This design was run with a modified .lib file in place of the original IHP SG13G2 PDK's. Gate delays, capacitances and power were changed (see the excerpt below), so these are not the results of the original IHP SG13G2. The PDK's .lef, .gds and wire RC files are unchanged.

**src/rtl/time_set_ctrl_pkg.sv**
```systemverilog
// Shared state/mode codes and small decode helpers for the clock time-set controller.
// The display mux imports the same codes to pick which digit blinks.
package time_set_ctrl_pkg;

  typedef enum logic [2:0] {
    ST_RUN    = 3'd0,
    ST_SET_ML = 3'd1,
    ST_SET_MH = 3'd2,
    ST_SET_HL = 3'd3,
    ST_SET_HH = 3'd4
  } state_e;

  function automatic state_e next_mode(input state_e s);
    case (s)
      ST_RUN:    return ST_SET_ML;
      ST_SET_ML: return ST_SET_MH;
      ST_SET_MH: return ST_SET_HL;
      ST_SET_HL: return ST_SET_HH;
      default:   return ST_RUN;
    endcase
  endfunction

  // Strobe vector order: {min_set_l, min_set_h, hr_set_l, hr_set_h}
  function automatic logic [3:0] set_strobe(input state_e s);
    case (s)
      ST_SET_ML: return 4'b1000;
      ST_SET_MH: return 4'b0100;
      ST_SET_HL: return 4'b0010;
      ST_SET_HH: return 4'b0001;
      default:   return 4'b0000;
    endcase
  endfunction

endpackage

```
**src/rtl/time_set_ctrl_btn_debounce.sv**
```systemverilog
// Front-panel button conditioner: 2-flop synchronizer, stability counter and
// a one-cycle press event on each 0->1 edge of the debounced level.
module time_set_ctrl_btn_debounce #(
  parameter int DEB_CYCLES = 500000
) (
  input  logic clk,
  input  logic rst_n,
  input  logic btn_raw,
  output logic level,
  output logic press
);

  localparam int CW = $clog2(DEB_CYCLES + 1);

  logic          sync1_q, sync2_q;
  logic          deb_q, deb_d;
  logic          deb_prev_q;
  logic [CW-1:0] cnt_q, cnt_d;

  // Counter runs only while the synchronized level disagrees with the
  // debounced one; any agreement restarts it, so it never passes DEB_CYCLES.
  always_comb begin
    deb_d = deb_q;
    cnt_d = '0;
    if (sync2_q != deb_q) begin
      if (cnt_q == CW'(DEB_CYCLES)) deb_d = sync2_q;
      else                          cnt_d = cnt_q + 1'b1;
    end
  end

  always_ff @(posedge clk or negedge rst_n) begin
    if (!rst_n) begin
      sync1_q    <= 1'b0;
      sync2_q    <= 1'b0;
      deb_q      <= 1'b0;
      deb_prev_q <= 1'b0;
      cnt_q      <= '0;
    end else begin
      sync1_q    <= btn_raw;
      sync2_q    <= sync1_q;
      deb_q      <= deb_d;
      deb_prev_q <= deb_q;
      cnt_q      <= cnt_d;
    end
  end

  assign level = deb_q;
  assign press = deb_q & ~deb_prev_q;

endmodule

```
**src/rtl/time_set_ctrl.sv**
```systemverilog
// RUN/SET mode controller: debounced buttons, set strobes with auto-repeat,
// inactivity timeout back to RUN, and the edit-digit blink phase.
//   state     | meaning
//   ST_RUN    | clock running, buttons only advance mode
//   ST_SET_ML | editing minute low digit, seconds frozen
//   ST_SET_MH | editing minute high digit
//   ST_SET_HL | editing hour low digit
//   ST_SET_HH | editing hour high digit
module time_set_ctrl
  import time_set_ctrl_pkg::*;
#(
  parameter int DEB_CYCLES    = 500000,
  parameter int REPEAT_START  = 25000000,
  parameter int REPEAT_RATE   = 5000000,
  parameter int TIMEOUT_TICKS = 30
) (
  input  logic       clk,
  input  logic       rst_n,
  input  logic       btn_mode,
  input  logic       btn_inc,
  input  logic       tick_1hz,
  output logic       run_en,
  output logic       sec_clr,
  output logic       min_set_l,
  output logic       min_set_h,
  output logic       hr_set_l,
  output logic       hr_set_h,
  output logic [2:0] mode,
  output logic       blink
);

  localparam int RW = $clog2(REPEAT_START + 1);
  localparam int TW = $clog2(TIMEOUT_TICKS + 1);
  // Reload so the counter climbs back to REPEAT_START after REPEAT_RATE cycles
  localparam int RPT_RELOAD = (REPEAT_RATE >= REPEAT_START) ? 1
                                                            : REPEAT_START - REPEAT_RATE + 1;

  logic mode_lvl, mode_press, inc_lvl, inc_ev;
  logic mode_ev;

  time_set_ctrl_btn_debounce #(.DEB_CYCLES(DEB_CYCLES)) u_deb_mode (
    .clk    (clk),
    .rst_n  (rst_n),
    .btn_raw(btn_mode),
    .level  (mode_lvl),
    .press  (mode_press)
  );

  time_set_ctrl_btn_debounce #(.DEB_CYCLES(DEB_CYCLES)) u_deb_inc (
    .clk    (clk),
    .rst_n  (rst_n),
    .btn_raw(btn_inc),
    .level  (inc_lvl),
    .press  (inc_ev)
  );

  assign mode_ev = mode_press & mode_lvl;

  state_e        state_q, state_d;
  logic          sec_clr_q, sec_clr_d;
  logic [3:0]    set_q, set_d;
  logic          run_en_q, run_en_d;
  logic          blink_q, blink_d;
  logic [RW-1:0] rpt_q, rpt_d;
  logic [TW-1:0] to_q, to_d;
  logic          in_set, timeout_hit;

  always_comb begin
    state_d     = state_q;
    sec_clr_d   = 1'b0;
    set_d       = 4'b0000;
    rpt_d       = rpt_q;
    to_d        = to_q;
    in_set      = (state_q != ST_RUN);
    timeout_hit = in_set && tick_1hz && (to_q == TW'(TIMEOUT_TICKS - 1));

    if (mode_ev) begin
      state_d   = next_mode(state_q);
      sec_clr_d = (state_q == ST_RUN);
      rpt_d     = '0;
      to_d      = '0;
    end else if (inc_ev && in_set) begin
      set_d = set_strobe(state_q);
      rpt_d = RW'(1);
      to_d  = '0;
    end else if (in_set) begin
      if (timeout_hit) begin
        state_d = ST_RUN;
        rpt_d   = '0;
        to_d    = '0;
      end else begin
        if (tick_1hz) to_d = to_q + 1'b1;
        // rpt_q == 0 means no repeat armed for the current hold
        if (!inc_lvl) begin
          rpt_d = '0;
        end else if (rpt_q == RW'(REPEAT_START)) begin
          set_d = set_strobe(state_q);
          rpt_d = RW'(RPT_RELOAD);
        end else if (rpt_q != '0) begin
          rpt_d = rpt_q + 1'b1;
        end
      end
    end

    run_en_d = (state_d == ST_RUN);
    blink_d  = (state_d == ST_RUN) ? 1'b0 : (blink_q ^ (tick_1hz & in_set));
  end

  always_ff @(posedge clk or negedge rst_n) begin
    if (!rst_n) begin
      state_q   <= ST_RUN;
      sec_clr_q <= 1'b0;
      set_q     <= 4'b0000;
      run_en_q  <= 1'b1;
      blink_q   <= 1'b0;
      rpt_q     <= '0;
      to_q      <= '0;
    end else begin
      state_q   <= state_d;
      sec_clr_q <= sec_clr_d;
      set_q     <= set_d;
      run_en_q  <= run_en_d;
      blink_q   <= blink_d;
      rpt_q     <= rpt_d;
      to_q      <= to_d;
    end
  end

  assign mode      = state_q;
  assign run_en    = run_en_q;
  assign sec_clr   = sec_clr_q;
  assign min_set_l = set_q[3];
  assign min_set_h = set_q[2];
  assign hr_set_l  = set_q[1];
  assign hr_set_h  = set_q[0];
  assign blink     = blink_q;

endmodule

```
**config.mk**
```make
export PLATFORM = ihp-sg13g2
export DESIGN_NAME = time_set_ctrl
export DESIGN_NICKNAME = d
export VERILOG_FILES = /design/src/rtl/time_set_ctrl_pkg.sv /design/src/rtl/time_set_ctrl_btn_debounce.sv /design/src/rtl/time_set_ctrl.sv
export SDC_FILE = /design/constraint.sdc
export NUM_CORES = 1
export LEC_CHECK = 0
export ABC_AREA = 1
export ABC_CLOCK_PERIOD_IN_PS = 4900
export CAP_MARGIN = 20
export CORE_ASPECT_RATIO = 1.2
export CORE_UTILIZATION = 58
export CTS_BUF_LIST = sg13g2_buf_8
export CTS_CLUSTER_SIZE = 7
export DETAILED_ROUTE_END_ITERATION = 12
export DONT_BUFFER_PORTS = 1
export GPL_TIMING_DRIVEN = 1
export LIB_FILES = /design/modified/sg13g2_stdcell_typ_1p20V_25C.lib
export PLACE_DENSITY = 0.84
export SLEW_MARGIN = 20
export SYNTH_ARGS = -nofsm -noshare
export SYNTH_HDL_FRONTEND = slang
export SYNTH_SLANG_ARGS = --single-unit
```
**constraint.sdc**
```tcl
create_clock -name clk -period 4.9 [get_ports clk]
set_input_delay 1.47 -clock clk [delete_from_list [all_inputs] [get_ports clk]]
set_output_delay 1.47 -clock clk [all_outputs]
set_load 0.01 [all_outputs]
```
**ihp-sg13g2_excerpts/config.mk**
```make
# From ihp-sg13g2/config.mk (excerpt)
# The design's config.mk overrides what is set with ?=.
export DONT_USE_CELLS += \
sg13g2_lgcp_1 \
sg13g2_sighold \
sg13g2_slgcp_1 \
sg13g2_dfrbp_2
export IO_PLACER_V ?= Metal2
export IO_PLACER_H ?= Metal3
export MIN_ROUTING_LAYER    ?= Metal2
export MAX_ROUTING_LAYER    ?= Metal5
```
**ihp-sg13g2_excerpts/tech.lef**
```lef
# From ihp-sg13g2/lef/sg13g2_tech.lef (excerpt)
LAYER Metal2
  TYPE ROUTING ;
  DIRECTION VERTICAL ;
  PITCH 0.48 ;
  WIDTH 0.20 ;
END Metal2
LAYER Metal3
  TYPE ROUTING ;
  DIRECTION HORIZONTAL ;
  PITCH 0.42 ;
  WIDTH 0.20 ;
END Metal3
LAYER Metal4
  TYPE ROUTING ;
  DIRECTION VERTICAL ;
  PITCH 0.48 ;
  WIDTH 0.20 ;
END Metal4
LAYER Metal5
  TYPE ROUTING ;
  DIRECTION HORIZONTAL ;
  PITCH 0.42 ;
  WIDTH 0.20 ;
END Metal5
# From ihp-sg13g2/lef/sg13g2_stdcell.lef (excerpt)
SITE CoreSite
  CLASS CORE ;
  SIZE 0.48 BY 3.78 ;
END CoreSite
```
**ihp-sg13g2_excerpts/setRC.tcl**
```tcl
# From ihp-sg13g2/setRC.tcl (excerpt)
# kohm/um and pF/um, for estimates until the routed wires are extracted.
set_layer_rc -layer Metal2 -resistance 2.53519E-03 -capacitance 1.69121E-04
set_layer_rc -layer Metal3 -resistance 1.54329E-03 -capacitance 1.82832E-04
set_layer_rc -layer Metal4 -resistance 6.31424E-04 -capacitance 1.66454E-04
set_layer_rc -layer Metal5 -resistance 6.84051E-04 -capacitance 8.57431E-05
set_wire_rc -signal -resistance 2.07259E-03 -capacitance 1.73072E-04
set_wire_rc -clock -resistance 2.48603E-03 -capacitance 1.44812E-04
```
**ihp-sg13g2_excerpts/modified/cells.lib**
```liberty
/* Modified .lib (not the original IHP SG13G2 values) */
/* An excerpt, not the whole library; the values are the modified ones that the flow read. It holds,
   for a selection of cell families, the type with the most instances after synthesis (run 1). Some
   cells of the worst setup path after layout (run 1) are included. Delay tables are given for some
   arcs of that path, cut to the rows and columns near its slews and loads. The other tables are
   samples, cut to their first index points. Everything else is left out. */
/* /design/modified/sg13g2_stdcell_typ_1p20V_25C.lib (modified) */
library (sg13g2_stdcell_typ_1p20V_25C) {
  delay_model : table_lookup;
  capacitive_load_unit (1,pf);
  leakage_power_unit : "1pW";
  time_unit : "1ns";
  voltage_unit : "1V";
  input_threshold_pct_fall : 50;
  input_threshold_pct_rise : 50;
  nom_voltage : 1.2;
  output_threshold_pct_fall : 50;
  output_threshold_pct_rise : 50;
  slew_lower_threshold_pct_fall : 20;
  slew_lower_threshold_pct_rise : 20;
  slew_upper_threshold_pct_fall : 80;
  slew_upper_threshold_pct_rise : 80;
  power_lut_template (POWER_7x7ds1) {
    variable_1 : input_transition_time;
    variable_2 : total_output_net_capacitance;
  }
  lu_table_template (TIMING_DELAY_7x7ds1) {
    variable_1 : input_net_transition;
    variable_2 : total_output_net_capacitance;
  }
  power_lut_template (passive_POWER_7x1ds1) {
    variable_1 : input_transition_time;
  }
  cell (sg13g2_a21oi_1) {
    area : 9.072;
    cell_leakage_power : 66.3967;
    pin (Y) {
      direction : "output";
      function : "!((A1*A2)+B1)";
      timing () {
        related_pin : "A1";
        timing_sense : negative_unate;
        timing_type : combinational;
        cell_fall (TIMING_DELAY_7x7ds1) {
          index_1 ("0.0966, 0.174, 0.3294");
          index_2 ("0.001, 0.0234");
          values ( \
            "0.0617693, 0.158658", \
            "0.0781797, 0.191912", \
            "0.100913, 0.244577" \
          );
        }
      }
    }
    pin (A1) {
      direction : "input";
      capacitance : 0.00295364;
    }
    pin (A2) {
      direction : "input";
      capacitance : 0.0029885;
    }
    pin (B1) {
      direction : "input";
      capacitance : 0.00282072;
    }
  }
  cell (sg13g2_and2_1) {
    area : 9.072;
    cell_leakage_power : 129.353;
    pin (X) {
      direction : "output";
      function : "(A*B)";
      timing () {
        related_pin : "A";
        timing_sense : positive_unate;
        timing_type : combinational;
        cell_rise (TIMING_DELAY_7x7ds1) {
          index_1 ("0.0186, 0.0966, 0.174");
          index_2 ("0.001, 0.0234");
          values ( \
            "0.0662975, 0.135082", \
            "0.0984872, 0.168245", \
            "0.119611, 0.190195" \
          );
        }
      }
    }
    pin (A) {
      direction : "input";
      capacitance : 0.00272054;
    }
    pin (B) {
      direction : "input";
      capacitance : 0.00271365;
    }
  }
  cell (sg13g2_buf_1) {
    area : 7.2576;
    cell_leakage_power : 92.6663;
    pin (X) {
      direction : "output";
      function : "A";
      timing () {
        related_pin : "A";
        timing_sense : positive_unate;
        timing_type : combinational;
        cell_fall (TIMING_DELAY_7x7ds1) {
          index_1 ("0.0966, 0.174");
          index_2 ("0.0234, 0.039, 0.0648");
          values ( \
            "0.23026, 0.286878, 0.379931", \
            "0.264812, 0.321606, 0.414906" \
          );
        }
      }
    }
    pin (A) {
      direction : "input";
      capacitance : 0.00233129;
    }
  }
  cell (sg13g2_dfrbpq_1) {
    area : 48.9888;
    cell_leakage_power : 357.361;
    pin (Q) {
      direction : "output";
      function : "IQ";
      timing () {
        related_pin : "CLK";
        timing_sense : non_unate;
        timing_type : rising_edge;
        cell_rise (TIMING_DELAY_7x7ds1) {
          index_1 ("0.0186, 0.0966, 0.174");
          index_2 ("0.001, 0.0234, 0.039");
          values ( \
            "0.193827, 0.274729, 0.328441", \
            "0.240415, 0.32203, 0.375886", \
            "0.272244, 0.35371, 0.407552" \
          );
        }
      }
    }
    pin (CLK) {
      direction : "input";
      capacitance : 0.00304665;
      internal_power () {
        rise_power (passive_POWER_7x1ds1) {
          index_1 ("0.0186, 0.0966, 0.174");
          values ( \
            "0.012041, 0.0116199, 0.0116487" \
          );
        }
      }
    }
    pin (D) {
      direction : "input";
      capacitance : 0.00156158;
    }
    pin (RESET_B) {
      direction : "input";
      capacitance : 0.00559533;
    }
    ff (IQ,IQN) {
      clear : "RESET_B'";
      clocked_on : "CLK";
      next_state : "D";
    }
  }
  cell (sg13g2_inv_1) {
    area : 5.4432;
    cell_leakage_power : 53.5527;
    pin (Y) {
      direction : "output";
      function : "!(A)";
      timing () {
        related_pin : "A";
        timing_sense : negative_unate;
        timing_type : combinational;
        cell_fall (TIMING_DELAY_7x7ds1) {
          index_1 ("0.0186, 0.0966, 0.174, 0.3294");
          index_2 ("0.001, 0.0234, 0.039");
          values ( \
            "0.0216733, 0.0786415, 0.116203", \
            "0.0432558, 0.128457, 0.169475", \
            "0.0549434, 0.165566, 0.213827", \
            "0.0697252, 0.221096, 0.283354" \
          );
        }
      }
      internal_power () {
        related_pin : "A";
        rise_power (POWER_7x7ds1) {
          index_1 ("0.0186, 0.0966");
          index_2 ("0.001, 0.0234");
          values ( \
            "0.00147282, 0.00189395", \
            "0.00147238, 0.00165952" \
          );
        }
      }
    }
    pin (A) {
      direction : "input";
      capacitance : 0.00389973;
    }
  }
  cell (sg13g2_mux2_1) {
    area : 18.144;
    cell_leakage_power : 147.803;
    pin (X) {
      direction : "output";
      function : "(!S*A0)+(S*A1)";
      timing () {
        related_pin : "A0";
        timing_sense : positive_unate;
        timing_type : combinational;
        cell_rise (TIMING_DELAY_7x7ds1) {
          index_1 ("0.0186, 0.0966, 0.174");
          index_2 ("0.001, 0.0234, 0.039");
          values ( \
            "0.0660981, 0.125182, 0.16232", \
            "0.0958103, 0.155173, 0.192392", \
            "0.116029, 0.176139, 0.213477" \
          );
        }
      }
    }
    pin (A0) {
      direction : "input";
      capacitance : 0.00347569;
    }
    pin (A1) {
      direction : "input";
      capacitance : 0.00360576;
    }
    pin (S) {
      direction : "input";
      capacitance : 0.00631289;
    }
  }
  cell (sg13g2_nand2_1) {
    area : 7.2576;
    cell_leakage_power : 77.9958;
    pin (Y) {
      direction : "output";
      function : "!(A*B)";
      timing () {
        related_pin : "A";
        timing_sense : negative_unate;
        timing_type : combinational;
        cell_rise (TIMING_DELAY_7x7ds1) {
          index_1 ("0.0186, 0.0966");
          index_2 ("0.001, 0.0234, 0.039");
          values ( \
            "0.0343042, 0.131159, 0.196445", \
            "0.0659955, 0.195565, 0.263179" \
          );
        }
      }
    }
    pin (A) {
      direction : "input";
      capacitance : 0.00271277;
    }
    pin (B) {
      direction : "input";
      capacitance : 0.00279943;
    }
  }
  cell (sg13g2_nor2_1) {
    area : 7.2576;
    cell_leakage_power : 51.4126;
    pin (Y) {
      direction : "output";
      function : "!(A+B)";
      timing () {
        related_pin : "A";
        timing_sense : negative_unate;
        timing_type : combinational;
        cell_rise (TIMING_DELAY_7x7ds1) {
          index_1 ("0.0186, 0.0966");
          index_2 ("0.001, 0.0234");
          values ( \
            "0.0494985, 0.204042", \
            "0.0774205, 0.240767" \
          );
        }
      }
      timing () {
        related_pin : "B";
        timing_sense : negative_unate;
        timing_type : combinational;
        cell_rise (TIMING_DELAY_7x7ds1) {
          index_1 ("0.0186, 0.0966, 0.174, 0.3294");
          index_2 ("0.001, 0.0234, 0.039");
          values ( \
            "0.0418236, 0.198103, 0.304413", \
            "0.0688156, 0.239762, 0.34619", \
            "0.0833956, 0.27901, 0.386956", \
            "0.103293, 0.347942, 0.467049" \
          );
        }
      }
      internal_power () {
        related_pin : "B";
        rise_power (POWER_7x7ds1) {
          index_1 ("0.0186, 0.0966");
          index_2 ("0.001, 0.0234");
          values ( \
            "0.00141704, 0.00168208", \
            "0.00136412, 0.0015214" \
          );
        }
      }
    }
    pin (A) {
      direction : "input";
      capacitance : 0.00273661;
    }
    pin (B) {
      direction : "input";
      capacitance : 0.00262715;
    }
  }
  cell (sg13g2_nor2b_1) {
    area : 9.072;
    pin (Y) {
      direction : "output";
      function : "!(A+!B_N)";
      timing () {
        related_pin : "B_N";
        timing_sense : positive_unate;
        timing_type : combinational;
        cell_rise (TIMING_DELAY_7x7ds1) {
          index_1 ("0.174, 0.3294, 0.6408");
          index_2 ("0.001, 0.0234, 0.039");
          values ( \
            "0.149847, 0.305297, 0.411542", \
            "0.186039, 0.342428, 0.44892", \
            "0.23562, 0.395691, 0.50175" \
          );
        }
      }
    }
    pin (A) {
      direction : "input";
      capacitance : 0.00263113;
    }
    pin (B_N) {
      direction : "input";
      capacitance : 0.00203934;
    }
  }
  cell (sg13g2_nor3_1) {
    area : 9.072;
    pin (Y) {
      direction : "output";
      function : "!(A+B+C)";
      timing () {
        related_pin : "A";
        timing_sense : negative_unate;
        timing_type : combinational;
        cell_fall (TIMING_DELAY_7x7ds1) {
          index_1 ("0.0966, 0.174, 0.3294");
          index_2 ("0.001, 0.0234, 0.039");
          values ( \
            "0.0696267, 0.148294, 0.190548", \
            "0.0914283, 0.190906, 0.239957", \
            "0.121355, 0.255697, 0.317621" \
          );
        }
      }
    }
    pin (A) {
      direction : "input";
      capacitance : 0.00270988;
    }
    pin (B) {
      direction : "input";
      capacitance : 0.00272003;
    }
    pin (C) {
      direction : "input";
      capacitance : 0.00260888;
    }
  }
  cell (sg13g2_o21ai_1) {
    area : 9.072;
    cell_leakage_power : 107.644;
    pin (Y) {
      direction : "output";
      function : "!((A1+A2)*B1)";
      timing () {
        related_pin : "A1";
        timing_sense : negative_unate;
        timing_type : combinational;
        cell_rise (TIMING_DELAY_7x7ds1) {
          index_1 ("0.0186, 0.0966");
          index_2 ("0.001, 0.0234, 0.039");
          values ( \
            "0.0574837, 0.192319, 0.284646", \
            "0.0819995, 0.220188, 0.312758" \
          );
        }
      }
    }
    pin (A1) {
      direction : "input";
      capacitance : 0.00310183;
    }
    pin (A2) {
      direction : "input";
      capacitance : 0.00307335;
    }
    pin (B1) {
      direction : "input";
      capacitance : 0.00295286;
    }
  }
  cell (sg13g2_xnor2_1) {
    area : 14.5152;
    cell_leakage_power : 114.913;
    pin (Y) {
      direction : "output";
      function : "!(A^B)";
      timing () {
        related_pin : "A";
        timing_sense : non_unate;
        timing_type : combinational;
        cell_rise (TIMING_DELAY_7x7ds1) {
          index_1 ("0.0186, 0.0966");
          index_2 ("0.001, 0.0234, 0.039");
          values ( \
            "0.0658193, 0.225562, 0.33438", \
            "0.0991447, 0.264485, 0.373744" \
          );
        }
      }
    }
    pin (A) {
      direction : "input";
      capacitance : 0.00511583;
    }
    pin (B) {
      direction : "input";
      capacitance : 0.00463036;
    }
  }
}
```
Results with the modified .lib:
; The excerpt's cells in the synthesized netlist (run 1)
[synth_cells_by_type]
columns = cell, n, area_um2
row1 = inv_1, 92, 500.8
row2 = dfrbpq_1, 86, 4213.0
row3 = nor2_1, 86, 624.2
row4 = o21ai_1, 48, 435.5
row5 = nand2_1, 32, 232.2
row6 = a21oi_1, 28, 254.0
row7 = nor3_1, 28, 254.0
row8 = nor2b_1, 9, 81.6
row9 = buf_1, 4, 29.0
row10 = xnor2_1, 3, 43.5
row11 = and2_1, 3, 27.2
row12 = mux2_1, 2, 36.3
row13 = other types (15), 62, 713.0
row14 = all cells, 483, 7444.4

; Worst setup path after layout (run 1), arc by arc
; Loads are pin plus wire capacitance. Wire resistance can move a delay away from a plain table lookup.
[layout_launch]
path_kind = input -> register
port_arrival_ns = 1.4700
[layout_arcs]
columns = cell, pins, edge_in_out, wire_delay_in_ns, in_slew_ns, fanout, load_pF, cell_delay_ns
row1 = inv_1, A -> Y, rise -> fall, 0.0001, 0.0001, 2, 0.0091, 0.0346
row2 = nor2_1, A -> Y, fall -> rise, 0.0001, 0.0322, 4, 0.0178, 0.1716
row3 = nor2b_1, B_N -> Y, rise -> rise, 0.0001, 0.1975, 3, 0.0129, 0.2380
row4 = nor3_1, A -> Y, rise -> fall, 0.0002, 0.1549, 1, 0.0033, 0.0959
row5 = nor2_1, B -> Y, fall -> rise, 0.0000, 0.0609, 7, 0.0299, 0.2648
row6 = inv_1, A -> Y, rise -> fall, 0.0005, 0.3030, 6, 0.0225, 0.2054
row7 = buf_1, A -> X, fall -> fall, 0.0002, 0.1641, 7, 0.0313, 0.2892
row8 = buf_1, A -> X, fall -> fall, 0.0002, 0.1679, 7, 0.0271, 0.2753
row9 = nor2_1, B -> Y, fall -> rise, 0.0001, 0.1476, 2, 0.0089, 0.1444
row10 = a21oi_1, A1 -> Y, rise -> fall, 0.0000, 0.1262, 1, 0.0044, 0.0836
row11 = nor3_1, B -> Y, fall -> rise, 0.0000, 0.0564, 1, 0.0030, 0.1197
[layout_capture]
arrival_time_ns = 3.3940
required_ns = 5.1305
slack_ns = 1.7365

Results with the modified .lib:
==> flow_summary.ini, run 1 <==
[sta]
fin_tns_setup_ns = 0
drv_slew = 0
drv_fanout = 1
slew_headroom_pct = 86.0
period_share_pct = 64.6
tightest_slew_ns = 0.351
rsz0062_at_grt = no
hold_viol_final = 0
skew_ns = 0.00532
clock.fmax_mhz = 316
period_minus_slack_ns = 3.16
setup_viol = 0

[cells_and_area]
drive_above_1_share_pct = 6.46
antenna_cells = 0
nNetsFinal = 508
stdcell_area_mm2 = 0.00791
final_cell_mix = inv_1 (102), nor2_1 (86), dfrbpq_1 (86), o21ai_1 (48), nand2_1 (32)
layout_commonest_cell = inv_1
syn_to_final_growth_pct = 6.22

[detailed_routing]
dr_total_vias = 3185
via_per_inst = 6.23
dr_wl_metal3_um = 4060
wire_per_inst_um = 20.4
wirelength_um = 10400
wl_metal2_um = 5900
drt_first_iter_violations = 230
ant_nets = 0
drc_errors = 0
first_pass_iters = 4
wl_metal4_um = 441

[worst_setup_path]
cp_slowest_cell = buf_1
r2r_start = rpt_q[1]
endpoint_kind = flip-flop
reg2reg_setup_slack_ns = 2.34
cp_data_arrival_time_ns = 3.39
critPathRequiredTime_ns = 5.13
start_kind = primary input
critPathMostFrequentCell = nor2_1
worstPathMaxFanout = 7
worstSetupPathType = in -> reg
crit_chain = inv_1, nor2_1, nor2b_1, nor3_1, nor2_1, inv_1, buf_1, buf_1, nor2_1, a21oi_1, nor3_1
max_stage_delay_ns = 0.29
startpoint = tick_1hz

[status]
outcome = complete, but fails checks
violations = max-fanout violations

[clock_network]
cts_resized = 0
cts_sinks = 86
tritoncts = built
clk_latency_ns = 0.40
max-clock-path-buffers = 2
cts_made_buffers = 17
root_buffer = buf_8
htree_levels = 4
cts_setup_buffers = 0
ctsHoldBuffers = 0
cts.clk_slew.worst_paths_ns = 0.05

[min_path]
hold_path_class = reg -> reg
hp-start = u_deb_inc.sync1_q

[die]
die_w_um = 138
fp-row-count = 32
initial_core_util_pct = 59.9
core_mm2 = 0.0124
die-area_mm2 = 0.0220
ios = 15
tap_cells = 0
die_h_um = 159

[logic_synthesis]
synth_top_cell_area_share_pct = 56.6
synth.distinct_cells = 27
yosysTopAreaCell = dfrbpq_1
ys_seq_area_share_pct = 56.6
ys_warn_count = 1
synth-seq-cells = 86
synth_nets = 488
syn_inst = 483
synth_area_mm2 = 0.00744
yosys-top-cells-area = dfrbpq_1 (57%), nor2_1 (8.4%), inv_1 (6.7%)
avgSynthCellArea_um2 = 15.4

[power]
power_mw = 1.57
ir_worst_vdd_mv = 1.37
p_leak_nw = 206
power.density_mw_per_mm2 = 199

[place]
placed_cell_area_mm2 = 0.00745
place_hpwl_um = 7510
gp_congestion = 0.470
placement.io_buffers = 0

[global_route]
grt-ovfl-total = 0
grtUsageTotal_pct = 7.07
grt_max_degree = 87
grt_pass1_vias = 3119
grt_first_pass_wirelength_um = 18100
antenna_found_initial = 0

[job]
cap_violations = 0
-- area by class of cell --
class | instances | area (µm²)
clock inverter | 10 | 54.4
timing repair buffer | 5 | 36.3
multi-input combinational | 300 | 2690
sequential | 86 | 4210
clock buffer | 17 | 401
fill | 602 | 4520
inverter | 93 | 508
-- flip-flops by register name, summed over array words and instances, names as in the netlist, 3 cells and up --
signal            cells
u_deb_mode.cnt_q     19
u_deb_inc.cnt_q      19
mode                  3
to_q                  5
rpt_q                25
set_q                 4
-- per-stage QoR --
step	setup slack, ns	hold slack [ns]	instances	util (%)
3_3_place_gp	1.53	0.230	484	60.0
3_5_place_dp	1.38	0.233	484	60.0
2_1_floorplan	1.87	0.230	483	-
4_1_cts	1.79	0.251	511	63.6
5_1_grt	1.58	0.264	511	63.6
6_report	1.74	0.250	511	63.6
-- cell usage after synthesis (all sizes together) --
master,number
xor2,2
nand3b,1
xnor2,3
a22oi,2
nand4,11
o21ai,48
inv,93
nor4,10
nor2,87
buf,4
mux2,2
nand2b,1
nor3,38
nand3,16
and2,3
dfrbpq,86
a21o,1
and3,1
a21oi,28
nand2,35
and4,1
nor2b,10
-- critical path: cells and delay by family --
family | cells | cell delay, ns
AOI/OAI and AO/OA | 1 | 0.08
buffers and inverters | 4 | 0.81
and+or+nand+nor | 6 | 1.03
-- where the power goes --
group,internal (mW),total [mW],switching (mW)
logic,0.0324,0.0959,0.0635
registers,1.09,1.12,0.0296
clock network,0.168,0.356,0.187
-- layer usage --
layer / global-route usage [%] / up-vias / part of all wire, %
Metal1: - / 1680 / -
Metal2: 19.7 / 1410 / 57
Metal3: 9.70 / 95 / 39
Metal4: 0.126 / 0 / 4.2
Metal5: 0 / - / 0
-- logic make-up after synthesis --
logic type                count (synthesis)  synth area share (%)
muxes                                     2                 0.487
xor gates and xnor gates                  5                 0.975
and+or+nand+nor                         214                  25.0
buffers and inverters                    97                  7.21
DFF                                      86                  56.6
AOI/OAI and AO/OA                        79                  9.72
-- final timing paths --
| path | endpoint | cells past startpoint |
|---|---|---|
| hold reg to reg | u_deb_inc.sync2_q | 0 |
| max in group asynchronous | rpt_q[15] | 0 |
| min in group asynchronous | u_deb_inc.cnt_q[12] | 0 |
| hold / removal | u_deb_inc.sync2_q | 0 |
| setup reg to reg | rpt_q[24] | 13 |
| setup / recovery | rpt_q[11] | 11 |
(Power assumes the default switching activity.)
==> run 2: changes to the inputs <==
- ABC_CLOCK_PERIOD_IN_PS: 4900 -> 3200
- clock period: 4.9 -> 3.2 ns (I/O delays scaled with it)
Results with the modified .lib:
==> run 2 against run 1 <==
Compared with the run above: the run still ends with max-fanout violations unresolved; sequential share of layout area did not move; setup slack worse by 1.1 ns; final cell count unchanged; global-route usage about the same; hold slack worse by 0.0047 ns; non-clock buffer count unchanged; routed wire length grew 1.2%; clock power is 54% higher; critical endpoint is now rpt_q[23].
==> flow_summary.ini, run 2 (synthesis results as in run 1) <==
[sta]
slew_headroom_pct = 82.7
hold_viol_final = 0
skew_ns = 0.00784
fin_tns_setup_ns = 0
clock.fmax_mhz = 398
hold_ws_ns = 0.245
period_share_pct = 78.6
rsz0062_at_grt = no
setup_viol = 0
period_minus_slack_ns = 2.52
drv_fanout = 1
drv_slew = 0
tightest_slew_ns = 0.433

[status]
outcome = complete, but fails checks
violations = max-fanout violations

[cells_and_area]
top_regs = rpt_q: 25 flops, u_deb_inc.cnt_q: 19 flops, u_deb_mode.cnt_q: 19 flops
syn_to_final_growth_pct = 6.22
top_register = rpt_q
nNetsFinal = 508
final_cell_mix = inv_1 (102), nor2_1 (86), dfrbpq_1 (86), o21ai_1 (48), nand2_1 (32)
layout_commonest_cell = inv_1
drive_above_1_share_pct = 6.46
largest_reg_flops = 25
antenna_cells = 0
utilization_pct = 63.6
stdcell_area_mm2 = 0.00791

[worst_setup_path]
worstSetupPathType = reg -> reg
cp_data_arrival_time_ns = 2.78
start_kind = flip-flop
crit_chain = nand2_2, nor3_1, nand2_1, nor2_1, nand2_1, nor2_1, nand2_1, nor3_2, inv_1, nor3_2, nand3_1, nand2_1, nor2_1
cpLargestDelayFamily = simple AND/OR/NAND/NOR gates
max_stage_delay_ns = 0.29
critPathMostFrequentCell = nand2_1
endpoint_kind = flip-flop
worstPathMaxFanout = 4
critPathRequiredTime_ns = 3.47
crit_buf_inv = 1
cp_slowest_cell = dfrbpq_1

[detailed_routing]
wl_metal4_um = 478
wire_per_inst_um = 20.6
wirelength_um = 10500
dr_total_vias = 3209
via_per_inst = 6.28
ant_nets = 0
first_pass_iters = 4
drc_errors = 0
drt_first_iter_violations = 169
wl_metal2_um = 5890
dr_wl_metal3_um = 4170

[global_route]
antenna_found_initial = 0
busiest_layer = Metal2
grt_max_degree = 87
grt_pass1_vias = 3135
grtUsageTotal_pct = 7.08
grt_use_metal2_pct = 19.6
grt_use_metal4_pct = 0.105
use_metal3_pct = 9.83
grt_first_pass_wirelength_um = 18200
grt-ovfl-total = 0

[clock_network]
tritoncts = built
cts_made_buffers = 17
clk_latency_ns = 0.41
cts_setup_buffers = 0
cts_sinks = 86
cts_resized = 0
max-clock-path-buffers = 2
htree_levels = 4
cts.clk_slew.worst_paths_ns = 0.06
ctsHoldBuffers = 0
root_buffer = buf_8

[die]
tap_cells = 0
fp-row-count = 32
initial_core_util_pct = 59.9
die-area_mm2 = 0.0220
die_w_um = 138
core_mm2 = 0.0124
die_h_um = 159
ios = 15

[power]
p_leak_nw = 210
power.density_mw_per_mm2 = 305
ir_worst_vdd_mv = 2.08

[place]
placement.io_buffers = 0
place_hpwl_um = 7630
gp_congestion = 0.469
placed_cell_area_mm2 = 0.00745

[min_path]
hold_path_class = reg -> reg

[job]
cap_violations = 0
-- run 2: worst paths after layout --
| kind | startpoint | end | slack [ns] | cells after the start |
|---|---|---|---|---|
| setup / recovery | rpt_q[1] | rpt_q[23] | 0.68 | 13 |
| hold / removal | u_deb_inc.sync1_q | u_deb_inc.sync2_q | 0.25 | 0 |
| setup reg to reg | rpt_q[1] | rpt_q[23] | 0.68 | 13 |
| hold reg to reg | u_deb_inc.sync1_q | u_deb_inc.sync2_q | 0.25 | 0 |
| max in group asynchronous | rst_n | u_deb_mode.cnt_q[7] | 2.43 | 0 |
| min in group asynchronous | rst_n | u_deb_inc.cnt_q[12] | 0.67 | 0 |
-- run 2: stage by stage --
step                      power [mW]  std cells  setup WS [ns]
after detailed placement        1.89        484          0.324
after global placement          1.88        484          0.498
after floorplan                 1.85        483          0.675
after global routing            2.50        511          0.300
after CTS                       2.42        511          0.724
final                           2.41        511          0.685
-- run 2: report_power, final --
| part | total, mW | switching, mW | internal (mW) |
|---|---|---|---|
| clock network | 0.549 | 0.290 | 0.258 |
| logic | 0.148 | 0.0985 | 0.0496 |
| registers | 1.71 | 0.0449 | 1.67 |
| total | 2.41 | 0.434 | 1.98 |
-- run 2: layout make-up --
| type | count | area, µm² |
|---|---|---|
| Clock buffer | 17 | 401 |
| Inverter | 93 | 508 |
| Multi-Input combinational cell | 300 | 2690 |
| Fill cell | 565 | 4520 |
| Sequential cell | 86 | 4210 |
| Timing Repair Buffer | 5 | 36.3 |
| Clock inverter | 10 | 54.4 |
-- run 2: routing by layer --
layer | part of all wire (%) | vias to the layer above
Metal1 | - | 1686
Metal2 | 56 | 1429
Metal3 | 40 | 94
Metal4 | 4.5 | 0
Metal5 | 0 | -
==> run 3: changes to the inputs <==
- ABC_CLOCK_PERIOD_IN_PS: 3200 -> 2000
- CORE_UTILIZATION: 58 -> 57
- PLACE_DENSITY: 0.84 -> 0.86
- clock period: 3.2 -> 2 ns (I/O delays scaled with it)
Results with the modified .lib:
==> run 3 against run 2 <==
Compared with the run above: flip-flop and latch count is the same; final area rose by 8.1%; first-iteration DRC count grew 70%; sequential power rose by 59%; the flow finishes with violations (max-fanout violations, negative setup slack); register-to-register slack worse by 0.82 ns; combinational power rose by 110%; critical path depth is 2 lower; final cell count increased by 12%; clock power is 59% higher; clock skew is 0.0041 ns lower; via count increased by 12%; hold slack got worse by 0.020 ns.
==> flow_summary.ini, run 3 (synthesis results as in run 1) <==
[worst_setup_path]
max_stage_delay_ns = 0.25
crit_buf_inv = 0
worstPathMaxFanout = 3
endpoint_kind = flip-flop
cpLargestDelayFamily = simple AND/OR/NAND/NOR gates
critPathRequiredTime_ns = 2.25
cp_slowest_cell = dfrbpq_2
start_kind = flip-flop
worstSetupPathType = reg -> reg
cp_data_arrival_time_ns = 2.39
crit_chain = nand2_2, nor3_2, nand3_1, nor3_2, nand3_1, nor3_2, nand3_1, nor2_1, and2_1, o21ai_1, nor2_1

[cells_and_area]
utilization_pct = 68.2
drive_above_1_share_pct = 13.8
final_cell_mix = inv_1 (97), nor2_1 (79), dfrbpq_1 (76), buf_1 (60), o21ai_1 (48)
n_fill_cell = 531
top_register = rpt_q
nNetsFinal = 571
largest_reg_flops = 25
antenna_cells = 0
top_regs = rpt_q: 25 flops, u_deb_inc.cnt_q: 19 flops, u_deb_mode.cnt_q: 19 flops
layout_commonest_cell = inv_1
syn_to_final_growth_pct = 14.9
stdcell_area_mm2 = 0.00855

[detailed_routing]
ant_nets = 0
via_per_inst = 6.24
first_pass_iters = 5
wire_per_inst_um = 21.5
wirelength_um = 12300
drc_errors = 0
drt_first_iter_violations = 287
dr_total_vias = 3579

[clock_network]
ctsHoldBuffers = 0
cts_made_buffers = 17
cts.clk_slew.worst_paths_ns = 0.05
root_buffer = buf_8
htree_levels = 4
tritoncts = built
max-clock-path-buffers = 2
clk_latency_ns = 0.40
cts_sinks = 86

[min_path]
hold_path_class = in -> reg

[die]
core_mm2 = 0.0125
die-area_mm2 = 0.0223
die_h_um = 160
initial_core_util_pct = 59.4
fp-row-count = 32
ios = 15
die_w_um = 139
tap_cells = 0

[global_route]
grtUsageTotal_pct = 7.53
antenna_found_initial = 0
grt-ovfl-total = 0
grt_first_pass_wirelength_um = 19600
grt_max_degree = 87
grt_pass1_vias = 3376

[power]
power.density_mw_per_mm2 = 457
p_leak_nw = 198
ir_worst_vdd_mv = 3.39

[place]
gp_congestion = 0.459
placement.io_buffers = 0
placed_cell_area_mm2 = 0.00769
place_hpwl_um = 8070

[sta]
fin_tns_setup_ns = -0.851
rsz0062_at_grt = yes
drv_fanout = 1
period_minus_slack_ns = 2.14
clock.fmax_mhz = 468
finalWorstSetupSlack_ns = -0.136
slew_headroom_pct = 83.4
hold_viol_final = 0
skew_ns = 0.00376
period_share_pct = 107
setup_viol = 9
drv_slew = 0
tightest_slew_ns = 0.415

[status]
outcome = complete, but fails checks
violations = max-fanout violations, negative setup slack

[job]
cap_violations = 0
## run 3: layer usage
metal	wire (µm)	GRT usage, %	part of all wire, %	vias up
Metal5	0	0	0	-
Metal4	1140	0.681	9.3	0
Metal3	4440	10.1	36	184
Metal2	6760	20.8	55	1588
Metal1	-	-	-	1807
## run 3: stage by stage
step	hold slack (ns)	power (mW)	cells	worst slack, ns
after floorplan	0.230	2.95	483	-0.0809
after global placement	0.234	3.03	515	0.0177
after detailed placement	0.233	3.05	515	-0.0586
after CTS	0.206	3.90	558	-0.0340
after global routing	0.186	4.04	574	-0.298
final	0.225	3.91	574	-0.136
## run 3: layout make-up
type,instances,area (µm²),area share [%]
flip-flops and latches,86,4230,49.5
multi-input cells,300,2830,33.0
repair buffers,68,523,6.11
inverters,93,517,6.05
clock buffers,17,401,4.69
clock inverters,10,54.4,0.637
## run 3: power by group
group,switching (mW),internal (mW)
Combinational,0.211,0.0975
Clock,0.461,0.412
Sequential,0.0485,2.68
Total,0.721,3.19
## run 3: worst paths after layout
check / start / endpoint / slack (ns) / cells after the start
setup reg to reg: u_deb_inc.cnt_q[1] / u_deb_inc.cnt_q[16] / -0.14 / 11
hold reg to reg: u_deb_inc.sync1_q / u_deb_inc.sync2_q / 0.25 / 0
min in group asynchronous: rst_n / u_deb_inc.cnt_q[12] / 0.32 / 0
max in group asynchronous: rst_n / rpt_q[6] / 1.63 / 0
setup / recovery: u_deb_inc.cnt_q[1] / u_deb_inc.cnt_q[16] / -0.14 / 11
hold / removal: btn_inc / u_deb_inc.sync1_q / 0.22 / 0
## run 3: timing repair
item	CTS	global route
endpoints found under the setup margin	16	41
endpoints found under the hold margin	0	0
setup buffers	16	21
pin swaps	8	16
gates resized for setup	7	36
cloned	0	0
